## config.mk

```make
export PLATFORM = ihp-sg13g2
export DESIGN_NAME = timer_device
export DESIGN_NICKNAME = d
export VERILOG_FILES = /design/src/rtl/timer_device.sv
export SDC_FILE = /design/constraint.sdc
export NUM_CORES = 1
export LEC_CHECK = 0
export BUFFER_PORTS_ARGS = -buffer_cell sg13g2_buf_2
export CORE_UTILIZATION = 40
export CTS_CLUSTER_SIZE = 6
export DETAILED_ROUTE_END_ITERATION = 12
export GPL_TIMING_DRIVEN = 1
export PLACE_DENSITY = 0.73
export SLEW_MARGIN = 20
export SYNTH_ARGS = -nofsm -noshare
export SYNTH_HDL_FRONTEND = slang
export SYNTH_SLANG_ARGS = --single-unit
```

## constraint.sdc

```tcl
create_clock -name clk -period 1.7 [get_ports clk]
set_input_delay 0.255 -clock clk [delete_from_list [all_inputs] [get_ports clk]]
set_output_delay 0.255 -clock clk [all_outputs]
set_load 0.02 [all_outputs]
```

## src/rtl/timer_device.sv

```systemverilog
// rtl/timer_device.sv - programmable down-counting timer with one-shot/auto-reload modes and interrupt
module timer_device (
    input  logic        clk,
    input  logic        reset,
    input  logic [31:2] Addr,
    input  logic        WE,
    input  logic [31:0] Din,
    output logic [31:0] Dout,
    output logic        IRQ
);

    typedef enum logic [1:0] {
        IDLE = 2'b00,
        LOAD = 2'b01,
        CNT  = 2'b10,
        INT  = 2'b11
    } state_t;

    state_t      state_q, state_d;
    logic        en_q, en_d;
    logic [1:0]  mode_q, mode_d;
    logic        im_q, im_d;
    logic [31:0] preset_q, preset_d;
    logic [31:0] count_q, count_d;
    logic        irq_flag_q, irq_flag_d;

    logic        wr_ctrl;
    logic        wr_preset;
    logic        en_eff;
    logic        auto_reload;

    // The bridge only strobes WE on a device hit, so the upper address bits carry no decode.
    logic unused_addr_bits;
    assign unused_addr_bits = ^Addr[31:4];

    assign wr_ctrl     = WE && (Addr[3:2] == 2'b00);
    assign wr_preset   = WE && (Addr[3:2] == 2'b01);
    // A CTRL write in the same cycle decides whether counting continues past this edge.
    assign en_eff      = wr_ctrl ? Din[0] : en_q;
    // Mode 1x behaves as one-shot.
    assign auto_reload = (mode_q == 2'b01);

    // State and register update, cleared asynchronously by reset.
    always_ff @(posedge clk or negedge reset) begin
        if (!reset) begin
            state_q    <= IDLE;
            en_q       <= 1'b0;
            mode_q     <= 2'b00;
            im_q       <= 1'b0;
            preset_q   <= 32'd0;
            count_q    <= 32'd0;
            irq_flag_q <= 1'b0;
        end else begin
            state_q    <= state_d;
            en_q       <= en_d;
            mode_q     <= mode_d;
            im_q       <= im_d;
            preset_q   <= preset_d;
            count_q    <= count_d;
            irq_flag_q <= irq_flag_d;
        end
    end

    // Next-state logic: FSM actions first, then bus writes, which win over the FSM.
    always_comb begin
        state_d    = state_q;
        en_d       = en_q;
        mode_d     = mode_q;
        im_d       = im_q;
        preset_d   = preset_q;
        count_d    = count_q;
        irq_flag_d = irq_flag_q;

        case (state_q)
            IDLE: begin
                if (en_q) begin
                    state_d = LOAD;
                end
            end
            LOAD: begin
                count_d = preset_q;
                state_d = CNT;
            end
            CNT: begin
                if (!en_eff) begin
                    state_d = IDLE;
                end else if (count_q > 32'd1) begin
                    count_d = count_q - 32'd1;
                end else begin
                    count_d    = 32'd0;
                    irq_flag_d = 1'b1;
                    state_d    = INT;
                end
            end
            INT: begin
                if (auto_reload) begin
                    irq_flag_d = 1'b0;
                end else begin
                    en_d = 1'b0;
                end
                state_d = IDLE;
            end
            default: state_d = IDLE;
        endcase

        if (wr_ctrl) begin
            en_d       = Din[0];
            mode_d     = Din[2:1];
            im_d       = Din[3];
            irq_flag_d = 1'b0;
        end
        if (wr_preset) begin
            preset_d   = Din;
            irq_flag_d = 1'b0;
        end
    end

    // Read mux; COUNT and the unused slot are not writable, slot 11 reads zero.
    always_comb begin
        Dout = 32'd0;
        case (Addr[3:2])
            2'b00:   Dout = {28'd0, im_q, mode_q, en_q};
            2'b01:   Dout = preset_q;
            2'b10:   Dout = count_q;
            default: Dout = 32'd0;
        endcase
    end

    assign IRQ = im_q & irq_flag_q;

endmodule

```

# Yosys cells after proc, flatten, opt, wreduce, memory -nomap -nowiden
# Index checks and enable logic that the tools add are counted.
[word_totals]
register_bits = 71
input_bits = 65
out_inout_bits = 33
elab_cells = 52
[classes]
n_addsub = 1
magnitude_cmp = 1
eq_ne = 13
muxes = 18
bitwise_logic = 1
n_reduce_logical = 11
[ops]
columns = ["op", "count"]
rows = [
  ["$pmux W32 S3", 1],
  ["$mux W32", 2],
  ["$pmux W32 S2", 1],
  ["$gt A32 B1 Y1 const B", 1],
  ["$sub A32 B1 Y32 const B", 1],
  ["$ne A4 B4 Y1 const B", 3],
  ["$mux W1", 9],
  ["$pmux W2 S4", 1],
  ["$eq A2 B1 Y1 const B", 3],
  ["$eq A2 B2 Y1 const B", 3],
  ["$mux W2", 3],
  ["$ne A2 B2 Y1 const B", 3],
  ["$reduce_and A2 Y1", 3],
  ["$logic_not A2 Y1", 2],
  ["$reduce_and A4 Y1", 1],
  ["$reduce_bool A2 Y1", 2],
  ["$reduce_bool A4 Y1", 1],
  ["$ne A3 B3 Y1 const B", 1],
  ["$logic_and A1 B1 Y1", 2],
  ["$pmux W1 S2", 1],
  ["$and A1 B1 Y1", 1],
]

# Logic depth before layout (Yosys ltp)
# Gate-level depths: netlist of the first run.
[depth]
word_depth = 7
ltp_mapped = 9

# Worst setup path after synthesis of the first run
# Ideal clock, no wire load.
[synth_path]
path_type = "register to register"
startpoint = "register count_q[17]"
endpoint = "register count_q[24]"
setup_time_ns = 0.126
t_arrival_ns = 1.159
required_time_ns = 1.574
setup_slack_ns = 0.414
stages_incl_launch_ff = 9
path_buffers = 3
period_less_slack_ns = 1.286
cell_sequence = "dfrbpq_1 -> buf_16 -> nor4_1 -> and4_1 -> buf_8 -> and2_1 -> buf_4 -> nand4_1 -> a22oi_1"
[synth_via]
elab_chain_len = 4
[synth_lines]
columns = ["item", "line", "rtl"]
rows = [
  ["start, declared", "24", "logic [31:0] count_q, count_d;"],
  ["start signal, assigned", "59", "count_q <= count_d;"],
  ["$sub A32 B1 Y32 or $gt A32 B1 Y1 (tied branches)", "88, 87", ""],
  ["$mux W32 *", "87", "end else if (count_q > 32'd1) begin"],
  ["$mux W32 *", "85", "if (!en_eff) begin"],
  ["$pmux W32 S2 *", "74", "case (state_q)"],
]
# Every way passes the cells marked *; elsewhere a longest branch is shown, timed or not. The select of a mux whose other input is x is not followed.
# A chain may end at the register's enable or synchronous reset.

# Worst setup path after layout of the first run
[layout_path]
startpoint = "register count_q[21]"
endpoint = "register count_q[11]"
[layout_via]
elab_chain_len = 4
[layout_lines]
columns = ["item", "line"]
rows = [
  ["$gt A32 B1 Y1", "87"],
  ["$mux W32", "87"],
  ["$mux W32", "85"],
  ["$pmux W32 S2", "74"],
]
# Every way passes these cells. The select of a mux whose other input is x is not followed.

==> Implementation_results.wiki, run 1 <==
{| class="wikitable"
! Metric !! Value
|-
| Result of the run || finished, violations left
|-
| Failing checks || max-fanout violations
|-
| Pin count of the biggest net entering global routing || 17
|-
| Reg2reg path depth || 7
|-
| Setup-violating endpoint count in the final report || 0
|-
| Max-fanout violation count || 1
|-
| Peak Freq || 658 MHz
|-
| Dominant combinational cell family by area after synthesis || simple AND/OR/NAND/NOR gates
|-
| Count of routing violations after the opening detailed-route iteration || 329
|-
| Deepest level of the CTS H-tree || 4
|-
| PD cells || 810 nW/um^2
|-
| Synthesized area || approximately 7800 um^2
|-
| Min Tclk post-route || ~1.5 ns
|-
| Ys Warns || 1
|-
| GRT Metal3 Usage || 0.115
|-
| CTS tree || done
|-
| Mux contribution to synthesized area || 0.0793
|-
| Reported max-cap violation count || 0
|-
| Total half-perimeter wirelength after legalization and detailed placement || 13000 um
|-
| Net count after synthesis || 541
|-
| Average instance area after synthesis || approximately 16 um^2
|-
| Category of the most critical setup path || register to register
|-
| Final setup slack of the worst path || between 0.15 and 0.2 ns
|-
| Final global-route overflow total || 0
|-
| Proportion of synthesized chip area in sequential cells || 0.447
|-
| Number of vias after detailed routing || 3985
|-
| Gate count after technology mapping || 476
|-
| Metal2 WL || 8890 um
|-
| Relative area change from synthesis to final layout || 17.5%
|-
| Register Area || 3480 um^2
|-
| First-pass iteration count of the detailed router || 4
|-
| FF-to-FF End || count_q[11]$_DFFE_PN0P_
|-
| Wirelength, routed || 17000 um
|-
| Area of the die || 30400 um^2
|-
| Sink of the worst hold path || mode_q[1]$_DFFE_PN0P_
|-
| Fillers || between 1000 and 1500
|-
| Longest Clk Path Bufs || 2
|-
| Global-route track usage on Metal2 || 0.199
|-
| Metal4 routing resource usage after global routing || 0.00149
|-
| CTS Buf Count || 17
|-
| Count of cells along the worst hold path || 3
|-
| Sum of Metal3 wire segment lengths after detailed routing || 7490 um
|-
| Setup total negative slack || 0 ns
|-
| Clock Skew || 0.00317 ns
|-
| Overall track demand over capacity in global routing || 0.0763
|-
| Clock transition at the register clock pins on the worst setup and hold paths after CTS || approximately 0.030 ns
|-
| Final layout net count || approximately 650
|-
| Xor-xnor portion of the synthesized cell area || 0
|-
| Critical path arrival || roughly 1.7 ns
|-
| Rows || 36
|-
| Detailed-routed wire length on Metal4 || ~560 um
|-
| Worst Path Max Fanout || 8
|-
| Slack of the worst reg-to-reg path || 0.18 ns
|-
| Effective utilization at floorplan || 0.412
|-
| Per-cell via count in the routed design || 6.79
|-
| Post-CTS setup buffer count || 0
|-
| Final weighted congestion of routability-driven global placement || 0.513
|-
| Placed cell areas || 8330 um^2
|-
| HP Class || input pin to register
|-
| Post-layout utilization of the core || 0.484
|-
| Library cells used by synthesis || 33
|-
| Fraction of the cycle the final worst path needs || 0.894
|-
| Footprint of the multi-input gates || 3490 um^2
|-
| Main synth FF type || sg13g2_dfrbpq_1
|-
| Antenna violations before repair || 0
|-
| Worst slew margin relative to its limit || 0.875
|-
| Critical register-to-register path startpoint || count_q[21]$_DFFE_PN0P_
|-
| Count of antenna diodes in the layout || 0
|-
| Global-route wire length before repair || 26900 um
|-
| # clock sinks || 71
|-
| Transition time of the tightest slew-check pin || 0.314 ns
|-
| VDD IR max || 13600 uV
|-
| Simple-Gate Fraction of Synth Area || 0.202
|-
| Flip-flop and latch count after synthesis || 71
|-
| DIE HEIGHT || around 170 um
|-
| Worst-Skew Late Latency || 0.29 ns
|-
| Clock tree root driver cell || sg13g2_buf_8
|-
| Remaining antenna violation count || 0
|-
| Data required time at the worst endpoint || 1.87 ns
|-
| # port buffers || 69
|-
| DRC violations left || 0
|-
| Most Used Layer, Global Route || Metal2
|-
| Std-Cell Core Area || 18900 um^2
|-
| Final instance area || a little over 9000 um^2
|-
| Leakage || 0.665 uW
|-
| Post-synthesis compound-gate area fraction || 0.165
|-
| Overall die width || around 170 um
|-
| Type of element launching the critical path || register
|-
| Type of destination of the critical path || register
|-
| Setup WS pre-CTS || roughly 0.14 ns
|-
| I/O pin count || 98
|-
| Vias in the first global route || between 4000 and 5000
|-
| Tap cell instance count || 0
|-
| Routed wire length per instance || 28.9 um
|-
| Unrepaired setup endpoints after global routing || no
|-
| Final number of hold-violating endpoints || 0
|-
| Max-slew violation count || 0
|-
| Worst hold path startpoint || Din[2]
|-
| Ratio of cells with drive above 1 in the final layout || 0.177
|}
-- cells by family after synthesis --
logic type,count (synthesis)
buf+inv,91
mux,34
compound gates,123
flops,71
simple gates,157
-- report_power, final --
group          internal [uW]  switching, uW
clock                   1420            605
combinational            785           1110
sequential              3020            457
total                   5230           2170
-- layout by cell type, fill, tap and decap left out, types with 4 or more instances in the layout --
master            n
sg13g2_nor4_1    11
sg13g2_buf_4      4
sg13g2_nand4_1   20
sg13g2_nand3b_1   5
sg13g2_or4_1      5
sg13g2_buf_2     71
sg13g2_o21ai_1   40
sg13g2_nand3_1   26
sg13g2_and4_1     5
sg13g2_dfrbpq_1  71
sg13g2_a22oi_1   49
sg13g2_mux2_1    34
sg13g2_nand2_1   28
sg13g2_nor2b_1    6
sg13g2_nor3_1     9
sg13g2_and2_1     9
sg13g2_buf_16    16
sg13g2_buf_1     60
sg13g2_a21o_1     4
sg13g2_nor4_2     6
sg13g2_a221oi_1  11
sg13g2_nand2b_1   6
sg13g2_a21oi_1   17
sg13g2_inv_1     48
sg13g2_nor2_1    14
-- worst max-delay path: stages (launching register included) --
cell             delay [ns]
sg13g2_dfrbpq_1        0.21
sg13g2_nor3_1          0.28
sg13g2_and4_1          0.29
sg13g2_buf_1           0.13
sg13g2_buf_1           0.18
sg13g2_a221oi_1        0.13
sg13g2_o21ai_1         0.13
sg13g2_o21ai_1         0.06
-- sequential cells by signal (all words and copies together) (netlist names) --
| name | count |
|---|---|
| im_q | 1 |
| count_q | 32 |
| mode_q | 2 |
| preset_q | 32 |
| irq_flag_q | 1 |
| en_q | 1 |
| state_q | 2 |
-- worst max path at each step --
stage	start	end	slack (ns)	cells past startpoint
after global routing	count_q[20]$_DFFE_PN0P_	count_q[9]$_DFFE_PN0P_	0.04	7
after floorplan	count_q[17]$_DFFE_PN0P_	count_q[24]$_DFFE_PN0P_	0.41	8
after CTS	count_q[9]$_DFFE_PN0P_	count_q[12]$_DFFE_PN0P_	0.1	6
after detailed placement	count_q[17]$_DFFE_PN0P_	count_q[26]$_DFFE_PN0P_	0.14	6
final	count_q[21]$_DFFE_PN0P_	count_q[11]$_DFFE_PN0P_	0.18	7
after global placement	count_q[17]$_DFFE_PN0P_	count_q[26]$_DFFE_PN0P_	0.18	6
-- synth_stat cells, types with 10 or more instances --
cell | count | area [um^2]
sg13g2_dfrbpq_1 | 71 | 3480
sg13g2_a22oi_1 | 49 | 532
sg13g2_nor2_1 | 14 | 102
sg13g2_nand2_1 | 28 | 203
sg13g2_buf_4 | 10 | 145
sg13g2_buf_1 | 20 | 145
sg13g2_inv_1 | 39 | 212
sg13g2_mux2_1 | 34 | 617
sg13g2_nor4_1 | 12 | 131
sg13g2_buf_2 | 15 | 136
sg13g2_a221oi_1 | 11 | 160
sg13g2_nand3_1 | 26 | 236
sg13g2_nand4_1 | 20 | 218
sg13g2_a21oi_1 | 18 | 163
sg13g2_o21ai_1 | 40 | 363
-- through the flow --
stage	std cells	total power [uW]	hold slack, ns
4_1_cts	587	7390	0.122
3_5_place_dp	561	5340	0.289
6_report	587	7400	0.133
3_3_place_gp	561	5260	0.285
5_1_grt	587	7780	0.127
2_1_floorplan	476	4900	0.268
-- metal layers --
layer | vias to the layer above | part of all wire
Metal5 | - | 0.0011
Metal4 | 6 | 0.033
Metal3 | 112 | 0.44
Metal2 | 1865 | 0.52
Metal1 | 2002 | -
-- timing repair --
| item | in CTS | in global routing |
|---|---|---|
| setup endpoints to repair | 0 | 6 |
| resized for setup | 0 | 2 |
| hold buffers | 0 | 0 |
-- final cells by class --
type                    instances  area share
multi-input cells             314       0.381
flip-flops and latches         71       0.380
repair buffers                136       0.127
clock buffers                  17      0.0820
inverters                      40      0.0240
clock inverters                 9     0.00536
(Power assumes the default switching activity.)
==> run 2: changes to the inputs <==
--- a/config.mk
+++ b/config.mk
@@ -8,2 +8,3 @@
 export BUFFER_PORTS_ARGS = -buffer_cell sg13g2_buf_2
+export CAP_MARGIN = 20
 export CORE_UTILIZATION = 40
@@ -11,3 +12,2 @@
 export DETAILED_ROUTE_END_ITERATION = 12
-export GPL_TIMING_DRIVEN = 1
 export PLACE_DENSITY = 0.73
==> constraint.sdc (replaced) <==
create_clock -name clk -period 1.7 [get_ports clk]
set_input_delay 0.085 -clock clk [delete_from_list [all_inputs] [get_ports clk]]
set_output_delay 0.085 -clock clk [all_outputs]
set_load 0.02 [all_outputs]
==> run 2 against run 1 <==
- the run still ends with max-fanout violations unresolved
- global-route usage hardly changed
- non-clock buffer count is 34 higher
- design area rose by 5.4%
- combinational power hardly changed
- clock power about the same
- critical path type unchanged
- critical endpoint is now count_q[7]$_DFFE_PN0P_
- largest power group unchanged
==> Implementation_results.wiki, run 2 (synthesis results as in run 1) <==
{| class="wikitable"
! Metric !! Value
|-
| Worst-Skew Late Latency || 0.29 ns (about the same)
|-
| Tap cell instance count || 0 (unchanged)
|-
| Number of vias after detailed routing || 4079 (was 3985)
|-
| Final number of hold-violating endpoints || 0 (unchanged)
|-
| Rows || 36 (unchanged)
|-
| Reported max-cap violation count || 0 (unchanged)
|-
| Commonest cells after routing, fill and taps aside || sg13g2_buf_2 (77), sg13g2_dfrbpq_1 (71), sg13g2_buf_1 (60) (was sg13g2_dfrbpq_1 (71), sg13g2_buf_2 (71), sg13g2_buf_1 (60))
|-
| Count of routing violations after the opening detailed-route iteration || 362 (was 329)
|-
| Registers with the highest flip-flop counts || count_q: 32 flops, preset_q: 32 flops (unchanged)
|-
| Crit-path slowest cell || sg13g2_and4_1 (unchanged)
|-
| Number of gates given a new drive strength after cts || 0 (unchanged)
|-
| Type of destination of the critical path || register (unchanged)
|-
| Final layout net count || 679 (was 645)
|-
| Count of antenna diodes in the layout || 0 (unchanged)
|-
| Number of non-filler instances in the completed layout || 621 (was 587)
|-
| Int Pwr || 5240 uW (was 5230 uW)
|-
| Setup total negative slack || 0 ns (unchanged)
|-
| Overall track demand over capacity in global routing || 0.0767 (was 0.0763)
|-
| Cell occurring most often along the worst timing path || sg13g2_buf_1
|-
| # clock sinks || 71 (unchanged)
|-
| Post-CTS setup buffer count || 0 (unchanged)
|-
| Wirelength, routed || 17000 um (about the same)
|-
| Failing checks || max-fanout violations (unchanged)
|-
| Peak Freq || 627 MHz (was 658 MHz)
|-
| Total half-perimeter wirelength after legalization and detailed placement || 13100 um (was 13000 um)
|-
| CTS tree || done (unchanged)
|-
| Worst Path Max Fanout || 8 (unchanged)
|-
| DIE HEIGHT || 174 um (unchanged)
|-
| Cell count after placement || 562 (was 561)
|-
| Result of the run || finished, violations left (unchanged)
|-
| Effective utilization at floorplan || 0.412 (unchanged)
|-
| Type of element launching the critical path || register (unchanged)
|-
| Critical register-to-register path startpoint || count_q[17]$_DFFE_PN0P_ (was count_q[21]$_DFFE_PN0P_)
|-
| Pin count of the biggest net entering global routing || 17 (unchanged)
|-
| HP Class || input pin to register (unchanged)
|-
| Setup-violating endpoint count in the final report || 0 (unchanged)
|-
| DRC violations left || 0 (unchanged)
|-
| PD cells || 765 nW/um^2 (was 810 nW/um^2)
|-
| Per-cell via count in the routed design || 6.57 (was 6.79)
|-
| Worst hold path startpoint || Addr[2] (was Din[2])
|-
| Min Tclk post-route || 1.60 ns (was 1.52 ns)
|-
| Sum of Metal3 wire segment lengths after detailed routing || 7580 um (was 7490 um)
|-
| Longest Clk Path Bufs || 2 (unchanged)
|-
| Comb pwr share || 0.258 (was 0.256)
|-
| FF-to-FF End || count_q[7]$_DFFE_PN0P_ (was count_q[11]$_DFFE_PN0P_)
|-
| Worst slew margin relative to its limit || 0.869 (was 0.875)
|-
| Antenna violations before repair || 0 (unchanged)
|-
| Overall die width || 174 um (unchanged)
|-
| Most frequent standard cell in the layout excluding fill and tap cells || sg13g2_buf_2
|-
| First-pass iteration count of the detailed router || 5 (was 4)
|-
| Std-Cell Core Area || 18900 um^2 (unchanged)
|-
| Sum of internal, switching and leakage power || 7380 uW (was 7400 uW)
|-
| Reg2reg path depth || 7 (unchanged)
|-
| Worst Hold Slack || 0.0797 ns (was 0.133 ns)
|-
| Fraction of the cycle the final worst path needs || 0.939 (was 0.894)
|-
| Power spent charging and discharging nets || 2140 uW (was 2170 uW)
|-
| Sequential fraction of design power || 0.471 (was 0.470)
|-
| Switching share of power || 0.290 (was 0.294)
|-
| Metal2 WL || 8740 um (was 8890 um)
|-
| Footprint of the multi-input gates || 3470 um^2 (was 3490 um^2)
|-
| Clock tree root driver cell || sg13g2_buf_8 (unchanged)
|-
| Sink of the worst hold path || en_q$_DFFE_PN0P_ (was mode_q[1]$_DFFE_PN0P_)
|-
| Routed wire length per instance || 27.3 um (was 28.9 um)
|-
| Unrepaired setup endpoints after global routing || no (unchanged)
|-
| Leakage || 0.639 uW (was 0.665 uW)
|-
| Ratio of cells with drive above 1 in the final layout || 0.166 (was 0.177)
|-
| CTS Buf Count || 17 (unchanged)
|-
| Global-route wire length before repair || 27600 um (was 26900 um)
|-
| Max-slew violation count || 0 (unchanged)
|-
| Transition time of the tightest slew-check pin || 0.330 ns (was 0.314 ns)
|-
| Part of the power in the clock network || 0.271 (was 0.274)
|-
| Area of the die || 30400 um^2 (unchanged)
|-
| Clock transition at the register clock pins on the worst setup and hold paths after CTS || 0.03 ns (about the same)
|-
| Post-layout utilization of the core || 0.511 (was 0.484)
|-
| Critical Path Max Stage Delay || 0.31 ns (was 0.29 ns)
|-
| Data required time at the worst endpoint || 1.86 ns (was 1.87 ns)
|-
| Vias in the first global route || 4213 (was 4011)
|-
| Remaining antenna violation count || 0 (unchanged)
|-
| Register Area || 3480 um^2 (unchanged)
|-
| Count of cells along the worst hold path || 4 (was 3)
|-
| Fillers || 1104 (was 1100)
|-
| VDD IR max || 6390 uV (was 13600 uV)
|-
| Critical path arrival || 1.76 ns (was 1.69 ns)
|-
| Slack of the worst reg-to-reg path || 0.10 ns (was 0.18 ns)
|-
| Final weighted congestion of routability-driven global placement || 0.513 (unchanged)
|-
| Max-fanout violation count || 1 (unchanged)
|-
| Clock Skew || 0.00570 ns (was 0.00317 ns)
|-
| Deepest level of the CTS H-tree || 4 (unchanged)
|-
| I/O pin count || 98 (unchanged)
|-
| Final global-route overflow total || 0 (unchanged)
|-
| Category of the most critical setup path || register to register (unchanged)
|-
| Post-cts hold buffer count || 33 (was 0)
|-
| Detailed-routed wire length on Metal4 || 631 um (was 555 um)
|-
| Critical Path, Cell by Cell || nor4_1, and4_1, a21oi_1, buf_1, buf_1, a22oi_1, o21ai_1 (was nor3_1, and4_1, buf_1, buf_1, a221oi_1, o21ai_1, o21ai_1)
|-
| # port buffers || 69 (unchanged)
|-
| Relative area change from synthesis to final layout || 23.9% (was 17.5%)
|}
==> run 2: cell types whose count changed in the layout (fill, tap and decap cells not counted), sizes merged <==
cell	before	now
buf	153	154
dlygate4sd3	0	33
==> run 2: how the worst max path moves through the flow <==
stage | slack, ns | depth (start not counted) | start | to
after floorplan | 0.41 | 8 | count_q[17]$_DFFE_PN0P_ | count_q[24]$_DFFE_PN0P_
after global placement | 0.23 | 7 | count_q[17]$_DFFE_PN0P_ | count_q[0]$_DFFE_PN0P_
after detailed placement | 0.15 | 7 | count_q[17]$_DFFE_PN0P_ | count_q[7]$_DFFE_PN0P_
after CTS | 0.12 | 7 | count_q[17]$_DFFE_PN0P_ | count_q[7]$_DFFE_PN0P_
after global routing | 0.002 | 7 | count_q[13]$_DFFE_PN0P_ | count_q[2]$_DFFE_PN0P_
final | 0.10 | 7 | count_q[17]$_DFFE_PN0P_ | count_q[7]$_DFFE_PN0P_
==> run 2: power by group through the flow <==
| stage | Clock [uW] | Combinational, uW | Sequential [uW] |
|---|---|---|---|
| after floorplan | 0 | 1650 | 3250 |
| after global placement | 0 | 1770 | 3460 |
| after detailed placement | 0 | 1830 | 3480 |
| after CTS | 2030 | 1890 | 3470 |
| after global routing | 2090 | 2120 | 3540 |
| final | 2000 | 1900 | 3480 |
==> run 2: final cells by class <==
class / count / share of cell area
timing repair buffer: 170 / 0.174
clock buffer: 17 / 0.0777
sequential: 71 / 0.361
multi-input combinational: 314 / 0.360
inverter: 40 / 0.0228
clock inverter: 9 / 0.00508
==> run 2: critical path, delay by kind of cell (launching register included) <==
kind	cells	cell delay [ns]
and+or+nand+nor	2	0.60
AOI/OAI and AO/OA	3	0.33
buffers and inverters	2	0.31
DFF	1	0.22
==> run 2: stage by stage <==
stage	setup WS (ns)	area [um^2]
after floorplan	0.414	7780
after detailed placement	0.146	8300
after global placement	0.230	8300
final	0.104	9640
after global routing	0.00226	9640
after CTS	0.120	9640
==> run 2: metal layers <==
layer / GRT usage / vias to the layer above / part of all wire
Metal5: 0 / - / 0.00041
Metal3: 0.120 / 133 / 0.45
Metal1: - / 2073 / -
Metal4: 0.00238 / 4 / 0.037
Metal2: 0.193 / 1869 / 0.52
==> run 3: changes to the inputs <==
- CTS_BUF_LIST: not set -> sg13g2_buf_4
==> run 3 against run 2 <==
- the run still ends with max-fanout violations unresolved
- setup slack lost 0.020 ns
- clock skew grew 0.00061 ns
- worst hold slack gained 0.00061 ns
- cell count is the same
- design area shrank 5.2%
- register-to-register slack lost 0.02 ns
- sequential share of layout area grew 2.0 points
- die area is the same
- first-iteration DRC count shrank 18%
- utilization shrank 2.7 points
- critical path depth is the same
==> Implementation_results.wiki, run 3 (synthesis results as in run 1) <==
{| class="wikitable"
! Metric !! Value
|-
| Result of the run || finished, violations left (unchanged)
|-
| Failing checks || max-fanout violations (unchanged)
|-
| Int Pwr || 4190 uW (was 5240 uW)
|-
| Count of routing violations after the opening detailed-route iteration || 296 (was 362)
|-
| Unrepaired setup endpoints after global routing || no (unchanged)
|-
| Most frequent standard cell in the layout excluding fill and tap cells || sg13g2_buf_2 (unchanged)
|-
| Global-route wire length before repair || 27400 um (was 27600 um)
|-
| Clock tree root driver cell || sg13g2_buf_4 (was sg13g2_buf_8)
|-
| Sum of internal, switching and leakage power || 6140 uW (was 7380 uW)
|-
| Power spent charging and discharging nets || 1950 uW (was 2140 uW)
|-
| VDD IR max || 6780 uV (was 6390 uV)
|-
| Critical path arrival || 1.78 ns (was 1.76 ns)
|-
| Min Tclk post-route || 1.62 ns (was 1.60 ns)
|-
| Transition time of the tightest slew-check pin || 0.328 ns (was 0.330 ns)
|-
| Data required time at the worst endpoint || 1.86 ns (about the same)
|-
| Vias in the first global route || 4213 (unchanged)
|-
| Setup-violating endpoint count in the final report || 0 (unchanged)
|-
| Total half-perimeter wirelength after legalization and detailed placement || 13100 um (unchanged)
|-
| Tap cell instance count || 0 (unchanged)
|-
| DRC violations left || 0 (unchanged)
|-
| Metal2 WL || 8730 um (was 8740 um)
|-
| Type of destination of the critical path || register (unchanged)
|-
| Effective utilization at floorplan || 0.412 (unchanged)
|-
| First-pass iteration count of the detailed router || 5 (unchanged)
|-
| Clock transition at the register clock pins on the worst setup and hold paths after CTS || 0.05 ns (was 0.03 ns)
|-
| Most Used Layer, Global Route || Metal2 (unchanged)
|-
| Longest Clk Path Bufs || 2 (unchanged)
|-
| Final layout net count || 679 (unchanged)
|-
| Std-Cell Core Area || 18900 um^2 (unchanged)
|-
| Registers with the highest flip-flop counts || count_q: 32 flops, preset_q: 32 flops (unchanged)
|-
| Detailed-routed wire length on Metal4 || 620 um (was 631 um)
|-
| CTS tree || done (unchanged)
|-
| Worst-Skew Late Latency || 0.28 ns (was 0.29 ns)
|-
| Commonest cells after routing, fill and taps aside || sg13g2_buf_2 (77), sg13g2_dfrbpq_1 (71), sg13g2_buf_1 (60) (unchanged)
|-
| Category of the most critical setup path || register to register (unchanged)
|-
| Sum of Metal3 wire segment lengths after detailed routing || 7490 um (was 7580 um)
|-
| I/O pin count || 98 (unchanged)
|-
| Number of gates given a new drive strength after cts || 0 (unchanged)
|-
| Post-layout utilization of the core || 0.484 (was 0.511)
|-
| Global-route track usage on Metal2 || 0.194 (was 0.193)
|-
| Rows || 36 (unchanged)
|-
| Area of the die || 30400 um^2 (unchanged)
|-
| Remaining antenna violation count || 0 (unchanged)
|-
| Comb pwr share || 0.309 (was 0.258)
|-
| PD cells || 672 nW/um^2 (was 765 nW/um^2)
|-
| Ratio of cells with drive above 1 in the final layout || 0.166 (unchanged)
|-
| Overall die width || 174 um (unchanged)
|-
| Wirelength, routed || 16900 um (was 17000 um)
|-
| Deepest level of the CTS H-tree || 4 (unchanged)
|-
| Sequential fraction of design power || 0.565 (was 0.471)
|-
| Antenna violations before repair || 0 (unchanged)
|-
| Pin count of the biggest net entering global routing || 17 (unchanged)
|-
| Peak Freq || 619 MHz (was 627 MHz)
|-
| Worst Hold Slack || 0.0803 ns (was 0.0797 ns)
|-
| Setup total negative slack || 0 ns (unchanged)
|-
| Max-slew violation count || 0 (unchanged)
|-
| Metal4 routing resource usage after global routing || 0.00149 (was 0.00238)
|-
| Final global-route overflow total || 0 (unchanged)
|-
| Worst Path Max Fanout || 8 (unchanged)
|-
| Fillers || 1156 (was 1104)
|-
| CTS Buf Count || 17 (unchanged)
|-
| Worst slew margin relative to its limit || 0.869 (about the same)
|-
| Cell count after placement || 562 (unchanged)
|-
| Reported max-cap violation count || 0 (unchanged)
|-
| Final weighted congestion of routability-driven global placement || 0.513 (unchanged)
|-
| Routed wire length per instance || 27.2 um (was 27.3 um)
|-
| Leakage || 0.651 uW (was 0.639 uW)
|-
| Footprint of the multi-input gates || 3470 um^2 (unchanged)
|-
| # port buffers || 69 (unchanged)
|-
| Max-fanout violation count || 1 (unchanged)
|-
| Count of antenna diodes in the layout || 0 (unchanged)
|-
| Per-cell via count in the routed design || 6.61 (was 6.57)
|-
| Final number of hold-violating endpoints || 0 (unchanged)
|-
| Number of non-filler instances in the completed layout || 621 (unchanged)
|-
| HP Class || input pin to register (unchanged)
|-
| Type of element launching the critical path || register (unchanged)
|-
| Number of vias after detailed routing || 4102 (was 4079)
|-
| Switching share of power || 0.317 (was 0.290)
|-
| DIE HEIGHT || 174 um (unchanged)
|-
| Post-CTS setup buffer count || 0 (unchanged)
|-
| Register Area || 3480 um^2 (unchanged)
|-
| Relative area change from synthesis to final layout || 17.4% (was 23.9%)
|-
| Clock Skew || 0.00631 ns (was 0.00570 ns)
|-
| Overall track demand over capacity in global routing || 0.0762 (was 0.0767)
|-
| Fraction of the cycle the final worst path needs || 0.951 (was 0.939)
|-
| # clock sinks || 71 (unchanged)
|-
| Part of the power in the clock network || 0.126 (was 0.271)
|-
| GRT Metal3 Usage || 0.118 (was 0.120)
|}
[run 3: cell types whose count changed in the layout (fill, tap and decap cells not counted)]
cell           delta
sg13g2_buf_16    -16
sg13g2_buf_4     +17
sg13g2_buf_8      -1
[run 3: power groups by stage]
stage | clock, uW | sequential [uW] | combinational, uW
after floorplan | 0 | 3250 | 1650
after global placement | 0 | 3460 | 1770
after detailed placement | 0 | 3480 | 1830
after CTS | 795 | 3460 | 1880
after global routing | 864 | 3530 | 2120
final | 775 | 3470 | 1890
[run 3: metal layers]
layer,vias to the layer above,part of all wire
Metal4,5,0.037
Metal2,1886,0.52
Metal5,-,0.0011
Metal1,2074,-
Metal3,137,0.44
[run 3: cell type report]
type                            count  share of cell area
Clock inverter                      9             0.00536
Multi-Input combinational cell    314               0.380
Sequential cell                    71               0.381
Timing Repair Buffer              170               0.183
Clock buffer                       17              0.0270
Inverter                           40              0.0240
[run 3: through the flow]
| stage | cell area (um^2) | worst slack [ns] |
|---|---|---|
| 2_1_floorplan | 7780 | 0.414 |
| 4_1_cts | 9120 | 0.128 |
| 3_5_place_dp | 8300 | 0.146 |
| 3_3_place_gp | 8300 | 0.230 |
| 5_1_grt | 9140 | 0.00277 |
| 6_report | 9140 | 0.0839 |
[run 3: final timing paths]
path / slack, ns / depth (start not counted) / to / start
max: 0.08 / 7 / count_q[7]$_DFFE_PN0P_ / count_q[17]$_DFFE_PN0P_
min reg2reg: 0.31 / 2 / irq_flag_q$_DFFE_PN0P_ / irq_flag_q$_DFFE_PN0P_
max reg2reg: 0.08 / 7 / count_q[7]$_DFFE_PN0P_ / count_q[17]$_DFFE_PN0P_
max in group asynchronous: 0.77 / 4 / count_q[26]$_DFFE_PN0P_ / reset
min: 0.08 / 4 / en_q$_DFFE_PN0P_ / Addr[2]
min in group asynchronous: 0.39 / 2 / preset_q[10]$_DFFE_PN0P_ / reset
[run 3: worst max-delay path: stages (launching register included)]
cell	delay, ns
sg13g2_dfrbpq_1	0.23
sg13g2_nor4_1	0.29
sg13g2_and4_1	0.32
sg13g2_a21oi_1	0.13
sg13g2_buf_1	0.18
sg13g2_buf_1	0.15
sg13g2_a22oi_1	0.12
sg13g2_o21ai_1	0.08
[run 3: timing repair]
| action | in CTS | in global routing |
|---|---|---|
| hold buffers | 32 | 1 |
| endpoints found under the setup margin | 0 | 0 |
| hold endpoints to repair | 35 | 3 |
